## src/rtl/logic_cone_pipe.sv

```systemverilog
// Pipelined XOR/AND/OR logic cone with valid/ready handshake.
// Define LOGIC_CONE_SIG_EN to add the MISR signature and transfer counter.
module logic_cone_pipe #(
    parameter int              IN_W   = 20,
    parameter int              OUT_W  = 10,
    parameter int              STAGES = 2,
    parameter int              SIG_W  = 16,
    parameter logic [SIG_W-1:0] POLY  = 16'h1021
) (
    input  logic             clk,
    input  logic             rst,
    input  logic             in_valid,
    output logic             in_ready,
    input  logic [IN_W-1:0]  in_data,
    output logic             out_valid,
    input  logic             out_ready,
    output logic [OUT_W-1:0] out_data,
    input  logic             clear,
    output logic [SIG_W-1:0] sig,
    output logic [15:0]      count
);

    logic             stage_valid [STAGES];
    logic [OUT_W-1:0] stage_data  [STAGES];
    logic [OUT_W-1:0] cone;
    logic             advance;
    logic             accept;
    logic             transfer;

    always_comb begin
        cone = '0;
        for (int k = 0; k < OUT_W; k++) begin
            cone[k] = (in_data[k % IN_W] ^ in_data[(k + IN_W/2) % IN_W])
                    | (in_data[(2*k + 1) % IN_W] & ~in_data[k % IN_W]);
        end
    end

    // The whole pipe moves as one unit; only a stalled last stage blocks it.
    assign advance   = !(stage_valid[STAGES-1] && !out_ready);
    assign in_ready  = advance;
    assign accept    = in_valid && advance;
    assign out_valid = stage_valid[STAGES-1];
    assign out_data  = stage_data[STAGES-1];
    assign transfer  = out_valid && out_ready;

    always_ff @(posedge clk or posedge rst) begin
        if (rst) begin
            for (int i = 0; i < STAGES; i++) begin
                stage_valid[i] <= 1'b0;
                stage_data[i]  <= '0;
            end
        end else if (advance) begin
            stage_valid[0] <= accept;
            stage_data[0]  <= cone;
            for (int i = 1; i < STAGES; i++) begin
                stage_valid[i] <= stage_valid[i-1];
                stage_data[i]  <= stage_data[i-1];
            end
        end
    end

`ifdef LOGIC_CONE_SIG_EN
    logic [SIG_W-1:0] sig_q;
    logic [15:0]      count_q;
    logic [SIG_W-1:0] data_ext;

    always_comb begin
        data_ext = '0;
        data_ext[OUT_W-1:0] = out_data;
    end

    // Clear takes priority so a cleared result never enters the signature.
    always_ff @(posedge clk or posedge rst) begin
        if (rst) begin
            sig_q   <= '0;
            count_q <= '0;
        end else if (clear) begin
            sig_q   <= '0;
            count_q <= '0;
        end else if (transfer) begin
            sig_q <= {sig_q[SIG_W-2:0], 1'b0}
                   ^ (sig_q[SIG_W-1] ? POLY : '0)
                   ^ data_ext;
            if (count_q != 16'hFFFF) begin
                count_q <= count_q + 16'd1;
            end
        end
    end

    assign sig   = sig_q;
    assign count = count_q;
`else
    logic unused_sig_inputs;
    assign unused_sig_inputs = clear ^ transfer;
    assign sig   = '0;
    assign count = '0;
`endif

endmodule

```

## config.mk

```make
export PLATFORM = ihp-sg13g2
export DESIGN_NAME = logic_cone_pipe
export DESIGN_NICKNAME = d
export VERILOG_FILES = /design/src/rtl/logic_cone_pipe.sv
export SDC_FILE = /design/constraint.sdc
export NUM_CORES = 1
export LEC_CHECK = 0
export BUFFER_PORTS_ARGS = -buffer_cell sg13g2_buf_2
export CORE_MARGIN = 25
export CORE_UTILIZATION = 49
export CTS_CLUSTER_SIZE = 6
export DETAILED_ROUTE_END_ITERATION = 10
export PLACE_DENSITY = 0.95
export SYNTH_ARGS = -nofsm -noshare
export SYNTH_HDL_FRONTEND = slang
export SYNTH_SLANG_ARGS = --single-unit
export TNS_END_PERCENT = 30
```

## constraint.sdc

```tcl
create_clock -name clk -period 2.2 [get_ports clk]
set_input_delay 0.22 -clock clk [delete_from_list [all_inputs] [get_ports clk]]
set_output_delay 0.22 -clock clk [all_outputs]
set_load 0.02 [all_outputs]
```

Word level (Yosys, flattened, before mapping)
Cells that the tools add are included.

word-level totals
  flip-flop bits (word level) = 22
  bits of input ports = 25
  logic and storage cells = 48

operators by class
  bitwise gates (word level) = 40
  reduce and logical (&&, ||, !) cells = 4

operator list
  cell               number
  AND 1 bit          10
  NOT 1 bit          10
  bitwise OR 1 bit   10
  bitwise XOR 1 bit  10
  logical AND 1 bit  2
  logical NOT 1 bit  2

Longest topological paths before layout
Gate-level depths: netlist (run 1).

  depth after elaboration = 4
  mapped depth = 5

Worst setup path after synthesis (run 1)
Ideal clock, no wire load.

  kind = register to register
  start point = register stage_valid, in the netlist out_valid
  end point = register stage_data, in the netlist out_data[0]
  data arrival time = 669 ps
  data required time = 2078 ps
  slack = 1410 ps
  stages on the path, launching flop included = 5
  buffers on the path = 2
  path through = dfrbpq_1 nor2b_2 buf_8 buf_16 mux2_1

on the way
  word-level cells in the longest chain between the ends = 1

ends and longest elaborated chain
  element                          RTL line  source
  start, declared                  23        logic stage_valid [STAGES];
  start signal, assigned by index  56        stage_valid[i] <= stage_valid[i-1];
  logical AND 1 bit                39        assign advance = !(stage_valid[STAGES-1] && !out_ready);
  end signal, assigned by index    57        stage_data[i] <= stage_data[i-1];
  end, declared                    24        logic [OUT_W-1:0] stage_data [STAGES];

No other way between the ends.
A chain may end at the register's enable or synchronous reset.

Worst setup path after layout (run 1)
  start point = register stage_valid, in the netlist out_valid
  end point = output port in_ready

on the way
  word-level cells in the longest chain between the ends = 2

ends and longest elaborated chain
  element            RTL line  source
  logical AND 1 bit  39
  logical NOT 1 bit  39
  end, declared      13        output logic in_ready,

No other way between the ends.

==> results of run 1 <==
## power by group through the flow
stage	combinational [mW]	sequential, mW	clock (mW)
floorplan	0.146	0.626	0
global placement	0.168	0.630	0
detailed placement	0.172	0.633	0
CTS	0.173	0.624	0.134
global route	0.190	0.627	0.149
finish	0.173	0.623	0.131
## routing by layer
layer   share of wire, %  wire length [um]  global-route usage (%)  up-vias
Metal4              0.63                27                       0        0
Metal5                 0                 0                       0        -
Metal1                 -                 -                       -      387
Metal2                53              2260                    11.1      319
Metal3                47              2010                    7.71        4
## cell usage after synthesis
master / count
or2_1: 1
dfrbpq_1: 22
nand2_1: 1
buf_8: 1
xnor2_1: 1
nor3_1: 9
inv_8: 1
inv_1: 1
o21ai_1: 1
buf_16: 1
buf_1: 42
mux2_1: 20
nor2b_2: 1
a21oi_1: 9
tielo: 1
## cell type report
cell class / instances / area (um2)
Fill cell: 186 / 1570
Sequential cell: 22 / 1080
Multi-Input combinational cell: 43 / 579
Timing Repair Buffer: 39 / 347
Tie cell: 32 / 232
Clock buffer: 5 / 45.4
Inverter: 2 / 23.6
Clock inverter: 2 / 10.9
## final timing paths
kind / from / to / slack, ns / cells past startpoint
min: in_valid / stage_valid[1] / 0.22 / 2
max in group asynchronous: rst / out_data[3] / 1.53 / 3
min reg2reg: stage_data[19] / stage_data[19] / 0.30 / 2
max reg2reg: out_valid / out_data[3] / 1.15 / 3
min in group asynchronous: rst / stage_data[15] / 0.38 / 2
max: out_valid / in_ready / 0.96 / 4
## per-stage QoR
stage	hold slack, ns	setup slack, ns
6_report	0.223	0.963
3_5_place_dp	0.282	1.10
5_1_grt	0.209	0.887
3_3_place_gp	0.273	1.11
4_1_cts	0.220	0.960
2_1_floorplan	0.262	1.40
## registers in the layout, summed over array words and instances (netlist names)
register,cells
out_data,10
out_valid,1
stage_data,10
stage_valid,1
## kinds of logic (layout without fill, tap and decap cells)
kind of cell	after synthesis	count (layout)	synth area share (%)
and+or+nand+nor	12	12	5.37
other	1	32	0.352
DFF	22	22	52.3
xor gates and xnor gates	1	1	0.704
muxes	20	20	17.6
buffers and inverters	46	48	19.3
AOI/OAI and AO/OA	10	10	4.40
==> metrics.txt, run 1 <==
setup TNS=0 ns; Slew Viols, Final=0; max-fanout violation count=0; ratio of cells with drive above 1 in the final layout=29.0%; fin util=59.5%; initial core utilization=53.0%; drt pass-1 iters=4; DIE AREA=13200 um2; Seq pwr share=67.2%; Achievable Freq=0.809 GHz; YS warnings=1; tap cell count=0; placed instance area=2260 um2; RSZ-0062 raised after global routing=false; post-route clock period utilization=56.2%; core area=3890 um2; NetSw=0.198 mW; post-route cell area=2320 um2; clock sinks=22; I/O pins=69; crit-path max FO=8; Skew-Pair Late Insertion Delay=0.19 ns; Switching Fraction=21.4%; number of global-route vias before repair=807; hold_buf cts=0; Area growth syn-to-layout=12.3%; Vias=710; antenna violations before repair=0; CTS tree=done; Placed Instances=138; Hold Path Class=primary input to register; maximum VDD drop=0.00107 V; antenna viol nets, final=0; clk root buf=buf_2; first-pass GRT wire length=6040 um; Top delay family on crit path=buffers and inverters; total power draw=0.927 mW; PwrDens=401 nW/um2; CP Data Arrival Time=1.02 ns; Slew headroom=90.1%; setup violators final=0; slowest stage delay, CP=0.25 ns; Setup crit start kind=register; IO buf count=35; crit path kind=register to output port; internal power=0.729 mW; commonest non-fill, non-tap cells in the layout=40 x buf_2, 32 x tielo, 22 x dfrbpq_1; final setup skew=0.00818 ns; final hold violations=0; CP max stage cell=nor2b_2; top cells by area, synth=dfrbpq_1 52%, mux2_1 18%, buf_1 15%; H-tree levels=2; cts bufs inserted=5; Avg Inst Size Synth=18.4 um2; Congestion Overflow GR=0; clock share of power=14.1%; CP Cell Sequence=nor2b_2 -> inv_8 -> buf_1 -> buf_2; die width=115 um; Tmin final=1.24 ns; Crit path buffers/inverters=3; max_cap viols=0; Mapped Cells=112; Worst Max-Slew Pin Slew=0.248 ns; post-CTS sizing=0; Synth Register Bits=22; critical path capture point type=output port; nets@finish=170; Avg Vias per Cell=4.90; Netlist cell types=15; Worst EP required=1.98 ns; cell taking the most area after synthesis=dfrbpq_1; Rows=16; Logic pwr share=18.7%; WL per Instance=29.6 um; DP HPWL=3780 um; Seq/Total Area, Yosys=52.3%; Initial DRC Count=20; most common cell after layout, fill and taps aside=buf_2; Clock transition at path regs=0.06 ns; Bufs on Longest Clock Path=2; DRC viols=0; die height=115 um; Diodes inserted=0; Post-CTS Setup Bufs=0; DRT Wirelength=4290 um; largest net degree at the start of global routing=9; final std cells w/o fill=145; Synth top area share=52.3%; Mapped Area=2060 um2; status=finished clean; gr usage total=4.61%; Leak=115 nW; GPL Wtd Cong=0.572
Note: power is estimated with default switching activity, not from simulation.
==> inputs of run 2 (changes only) <==
--- a/config.mk
+++ b/config.mk
@@ -7,10 +7,10 @@
 export LEC_CHECK = 0
 export BUFFER_PORTS_ARGS = -buffer_cell sg13g2_buf_2
 export CORE_MARGIN = 25
-export CORE_UTILIZATION = 49
+export CORE_UTILIZATION = 46
 export CTS_CLUSTER_SIZE = 6
 export DETAILED_ROUTE_END_ITERATION = 10
-export PLACE_DENSITY = 0.95
+export PLACE_DENSITY = 0.91
 export SYNTH_ARGS = -nofsm -noshare
 export SYNTH_HDL_FRONTEND = slang
 export SYNTH_SLANG_ARGS = --single-unit
==> constraint.sdc (replaced) <==
create_clock -name clk -period 1.15 [get_ports clk]
set_input_delay 0.115 -clock clk [delete_from_list [all_inputs] [get_ports clk]]
set_output_delay 0.115 -clock clk [all_outputs]
set_load 0.02 [all_outputs]
==> run 2 against run 1 <==
  * Clock power increased by 88%
  * Final cell count increased by 0.69%
  * Via count decreased by 3.2%
  * Global-route usage decreased by 0.068 points
  * Sequential cell count unchanged
  * Largest cell class unchanged
  * Sequential share of layout area decreased by 0.15 points
  * Utilization decreased by 5.0 points
  * Non-clock buffer count increased by 1
  * Design area increased by 0.31%
==> metrics.txt, run 2 (same netlist as run 1, synthesis figures left out) <==
clock sinks=22 (unchanged); fin util=54.6% (-5.0 points); CTS tree=done; post-CTS sizing=0 (unchanged); crit-path max FO=8 (unchanged); setup TNS=0 ns (unchanged); status=finished clean; WHS Path Cells=2 (unchanged); hold path start=in_valid; nets@finish=171 (+0.59%); Reg2Reg Capture Point=out_data[1]; hold_buf cts=0 (unchanged); WL per Instance=30.4 um (+2.7%); Clock transition at path regs=0.07 ns (about the same); first-pass GRT wire length=6310 um (+4.5%); Area growth syn-to-layout=12.7%; DRC viols=0 (unchanged); Worst Hold End=stage_valid[1]; Avg Vias per Cell=4.71 (-3.9%); Skew-Pair Late Insertion Delay=0.20 ns (about the same); IO buf count=35 (unchanged); cts bufs inserted=5 (unchanged); initial core utilization=48.4% (-4.6 points); Slew headroom=91.0% (+0.84 points); max_cap viols=0 (unchanged); r2r setup slk=0.20 ns (-0.95 ns); most common cell after layout, fill and taps aside=buf_2; Post-CTS Setup Bufs=0 (unchanged); Diodes inserted=0 (unchanged); ratio of cells with drive above 1 in the final layout=28.8% (-0.20 points); Worst Max-Slew Pin Slew=0.227 ns (-0.0210 ns); clk root buf=buf_2; antenna violations before repair=0 (unchanged); crit path kind=register to output port; Worst EP required=1.03 ns (-0.95 ns); Initial DRC Count=73 (+270%); H-tree levels=2 (unchanged); Slew Viols, Final=0 (unchanged); tap cell count=0 (unchanged); die width=117 um (+1.8%); final setup skew=0.00723 ns (-0.000944 ns); number of global-route vias before repair=773 (-4.2%); RSZ-0062 raised after global routing=false; Bufs on Longest Clock Path=2 (unchanged); largest net degree at the start of global routing=9 (unchanged); PwrDens=764 nW/um2 (+91%); I/O pins=69 (unchanged); maximum VDD drop=0.00398 V (+270%); Achievable Freq=0.949 GHz; core area=4260 um2 (+9.4%); CP Data Arrival Time=0.94 ns (-0.08 ns); antenna viol nets, final=0 (unchanged); Tmin final=1.05 ns; max-fanout violation count=0 (unchanged); Reg-to-Reg Start=out_valid; Vias=687 (-3.2%); DIE AREA=13700 um2 (+3.7%); DRT Wirelength=4430 um (+3.4%); die height=117 um (+1.8%); Congestion Overflow GR=0 (unchanged); post-route clock period utilization=91.6%; final hold violations=0 (unchanged); Rows=17 (+1); Leak=132 nW (+15%); commonest non-fill, non-tap cells in the layout=40 x buf_2, 32 x tielo, 22 x dfrbpq_1; CP max stage cell=dfrbpq_1; Hold Path Class=primary input to register; slowest stage delay, CP=0.20 ns (-0.05 ns); CP Cell Sequence=nor2b_2 -> inv_8 -> buf_1 -> buf_2; critical path capture point type=output port; setup violators final=0 (unchanged); worst reg2reg path depth=3 (unchanged); drt pass-1 iters=4 (unchanged); GPL Wtd Cong=0.577 (+0.86%); gr usage total=4.55% (-0.068 points); DP HPWL=3950 um (+4.5%); Setup crit start kind=register
[run 2: cell types whose count changed in the layout (fill, tap and decap cells not counted), sizes merged]
cell  change
buf       +1
[run 2: layer usage]
layer / routed length, um / GRT usage [%] / part of all wire (%) / vias up
Metal5: 0 / 0 / 0 / -
Metal3: 1860 / 6.81 / 42 / 12
Metal4: 66 / 0 / 1.5 / 0
Metal1: - / - / - / 385
Metal2: 2500 / 12.0 / 56 / 290
[run 2: final cells by class]
type | instances | area [um2]
clock buffer | 5 | 45.4
clock inverter | 2 | 10.9
fill | 245 | 1930
inverter | 2 | 23.6
multi-input combinational | 43 | 579
sequential | 22 | 1080
tie | 32 | 232
timing repair buffer | 40 | 354
[run 2: worst max path at each step]
stage               startpoint     endpoint  cells after the start
floorplan            out_valid  out_data[0]                      4
global placement     out_valid  out_data[8]                      3
detailed placement   out_valid  out_data[1]                      3
CTS                  out_valid     in_ready                      4
global route         out_valid     in_ready                      4
finish               out_valid     in_ready                      4
[run 2: per-stage QoR]
stage | area, um2 | total power, mW | setup slack [ns] | std cells | hold WS [ns]
floorplan | 2290 | 1.48 | 0.360 | 143 | 0.246
global route | 2320 | 1.85 | 0.0149 | 146 | 0.105
CTS | 2320 | 1.79 | 0.0782 | 146 | 0.120
global placement | 2270 | 1.53 | 0.248 | 139 | 0.274
detailed placement | 2270 | 1.54 | 0.222 | 139 | 0.297
finish | 2320 | 1.78 | 0.0962 | 146 | 0.127
[run 2: worst max-delay path: cells and delay by family (launching register included)]
kind	cells	cell delay (ns)
simple gates	1	0.18
buf+inv	3	0.36
flops	1	0.20
[run 2: power by group]
part,switching [mW],internal [mW],total [mW]
logic,0.183,0.149,0.332
clock network,0.154,0.0921,0.246
registers,0.0433,1.15,1.20
==> inputs of run 3 (changes only) <==
--- a/config.mk
+++ b/config.mk
@@ -10,6 +10,7 @@
 export CORE_UTILIZATION = 46
 export CTS_CLUSTER_SIZE = 6
 export DETAILED_ROUTE_END_ITERATION = 10
+export MAX_ROUTING_LAYER = Metal4
 export PLACE_DENSITY = 0.91
 export SYNTH_ARGS = -nofsm -noshare
 export SYNTH_HDL_FRONTEND = slang
==> run 3 against run 2 <==
  * Maximum frequency shrank 0.24%
  * Routed wire length about the same
  * Critical endpoint unchanged
  * Design area did not move
  * Register-to-register slack about the same
  * Non-clock buffer count unchanged
  * Largest cell class unchanged
==> metrics.txt, run 3 (same netlist as run 1, synthesis figures left out) <==
antenna violations before repair=0 (unchanged); Area growth syn-to-layout=12.7% (unchanged); ratio of cells with drive above 1 in the final layout=28.8% (unchanged); number of global-route vias before repair=771 (-0.26%); Metal2 GRT Util=12.0% (+0.068 points); DIE AREA=13700 um2 (unchanged); CP Data Arrival Time=0.94 ns (about the same); Fin Hold WS=0.125 ns (-0.00255 ns); WL per Instance=30.3 um (about the same); maximum VDD drop=0.00399 V (+0.19%); Skew-Pair Late Insertion Delay=0.20 ns (about the same); gr usage total=6.32% (+1.8 points); clk root buf=buf_2; drt pass-1 iters=4 (unchanged); die height=117 um (unchanged); Bufs on Longest Clock Path=2 (unchanged); RSZ-0062 raised after global routing=false; core area=4260 um2 (unchanged); IO buf count=35 (unchanged); Tmin final=1.06 ns (+0.00250 ns); Setup crit start kind=register; WL Metal4=55 um (-17%); Slew headroom=91.2% (+0.25 points); max-fanout violation count=0 (unchanged); Slew Viols, Final=0 (unchanged); Diodes inserted=0 (unchanged); clock sinks=22 (unchanged); GPL Wtd Cong=0.727 (+26%); critical path capture point type=output port; largest net degree at the start of global routing=9 (unchanged); CP Cell Sequence=nor2b_2 -> inv_8 -> buf_1 -> buf_2; die width=117 um (unchanged); WL Metal2=2500 um (unchanged); PwrDens=765 nW/um2 (about the same); post-route cell area=2320 um2 (unchanged); max_cap viols=0 (unchanged); Post-CTS Setup Bufs=0 (unchanged); setup TNS=0 ns (unchanged); CTS tree=done; Worst Max-Slew Pin Slew=0.221 ns (-0.00620 ns); Initial DRC Count=57 (-22%); most common cell after layout, fill and taps aside=buf_2; Congestion Overflow GR=0 (unchanged); hold_buf cts=0 (unchanged); commonest non-fill, non-tap cells in the layout=40 x buf_2, 32 x tielo, 22 x dfrbpq_1; Worst EP required=1.03 ns (about the same); Metal3 routed WL=1870 um (+0.43%); placed instance area=2270 um2 (unchanged); status=finished clean; CP max stage cell=dfrbpq_1; Leak=132 nW (unchanged); tap cell count=0 (unchanged); FILL cells=245 (unchanged); setup violators final=0 (unchanged); Metal4 Use GR=0% (unchanged); DP HPWL=3950 um (unchanged); post-route clock period utilization=91.9% (+0.22 points); global routing usage on Metal3=6.79% (-0.026 points); DRT Wirelength=4430 um (about the same); crit-path max FO=8 (unchanged); final setup skew=0.00892 ns (+0.00168 ns); final hold violations=0 (unchanged); Rows=17 (unchanged); slowest stage delay, CP=0.20 ns (about the same); nets@finish=171 (unchanged); initial core utilization=48.4% (unchanged); Achievable Freq=0.947 GHz (-0.24%); first-pass GRT wire length=6360 um (+0.68%); Clock transition at path regs=0.07 ns (about the same); I/O pins=69 (unchanged); Hold Path Class=primary input to register; crit path kind=register to output port; DRC viols=0 (unchanged); antenna viol nets, final=0 (unchanged); most crowded layer after global routing=Metal2; post-CTS sizing=0 (unchanged); Vias=691 (+0.58%); H-tree levels=2 (unchanged); cts bufs inserted=5 (unchanged); Avg Vias per Cell=4.73 (+0.58%)
[run 3: stage by stage]
step,total power [mW],utilization (%),setup slack [ns],cells
after floorplan,1.48,-,0.360,143
after global placement,1.53,53.2,0.248,139
after detailed placement,1.54,53.2,0.222,139
after CTS,1.79,54.6,0.0782,146
after global routing,1.85,54.6,0.0149,146
final,1.78,54.6,0.0937,146
[run 3: final cells by class]
class / count / area (um2) / share of cell area, %
Clock buffer: 5 / 45.4 / 1.95
Clock inverter: 2 / 10.9 / 0.469
Inverter: 2 / 23.6 / 1.02
Multi-Input combinational cell: 43 / 579 / 24.9
Sequential cell: 22 / 1080 / 46.4
Tie cell: 32 / 232 / 10.0
Timing Repair Buffer: 40 / 354 / 15.2
[run 3: path summary, 6_finish.rpt]
path | end | cells after the start | slack, ns | startpoint
setup / recovery | in_ready | 4 | 0.09 | out_valid
hold / removal | stage_valid[1] | 2 | 0.12 | in_valid
setup reg to reg | out_data[1] | 3 | 0.20 | out_valid
hold reg to reg | stage_data[19] | 2 | 0.31 | stage_data[19]
max in group asynchronous | stage_valid[1] | 3 | 0.60 | rst
min in group asynchronous | out_data[3] | 2 | 0.27 | rst
[run 3: critical path: cells and delay by family (launching register included)]
kind          cells  cell delay (ns)
buf+inv           3             0.36
flops             1             0.20
simple gates      1             0.18
[run 3: metal layers]
| layer | up-vias | part of all wire (%) |
|---|---|---|
| Metal4 | 0 | 1.2 |
| Metal3 | 12 | 42 |
| Metal2 | 294 | 56 |
| Metal1 | 385 | - |
| Metal5 | - | 0 |
[run 3: power by group]
group / switching [mW] / internal, mW / total, mW
Sequential: 0.0426 / 1.15 / 1.20
Clock: 0.155 / 0.0921 / 0.247
Combinational: 0.183 / 0.149 / 0.332
Total: 0.381 / 1.40 / 1.78
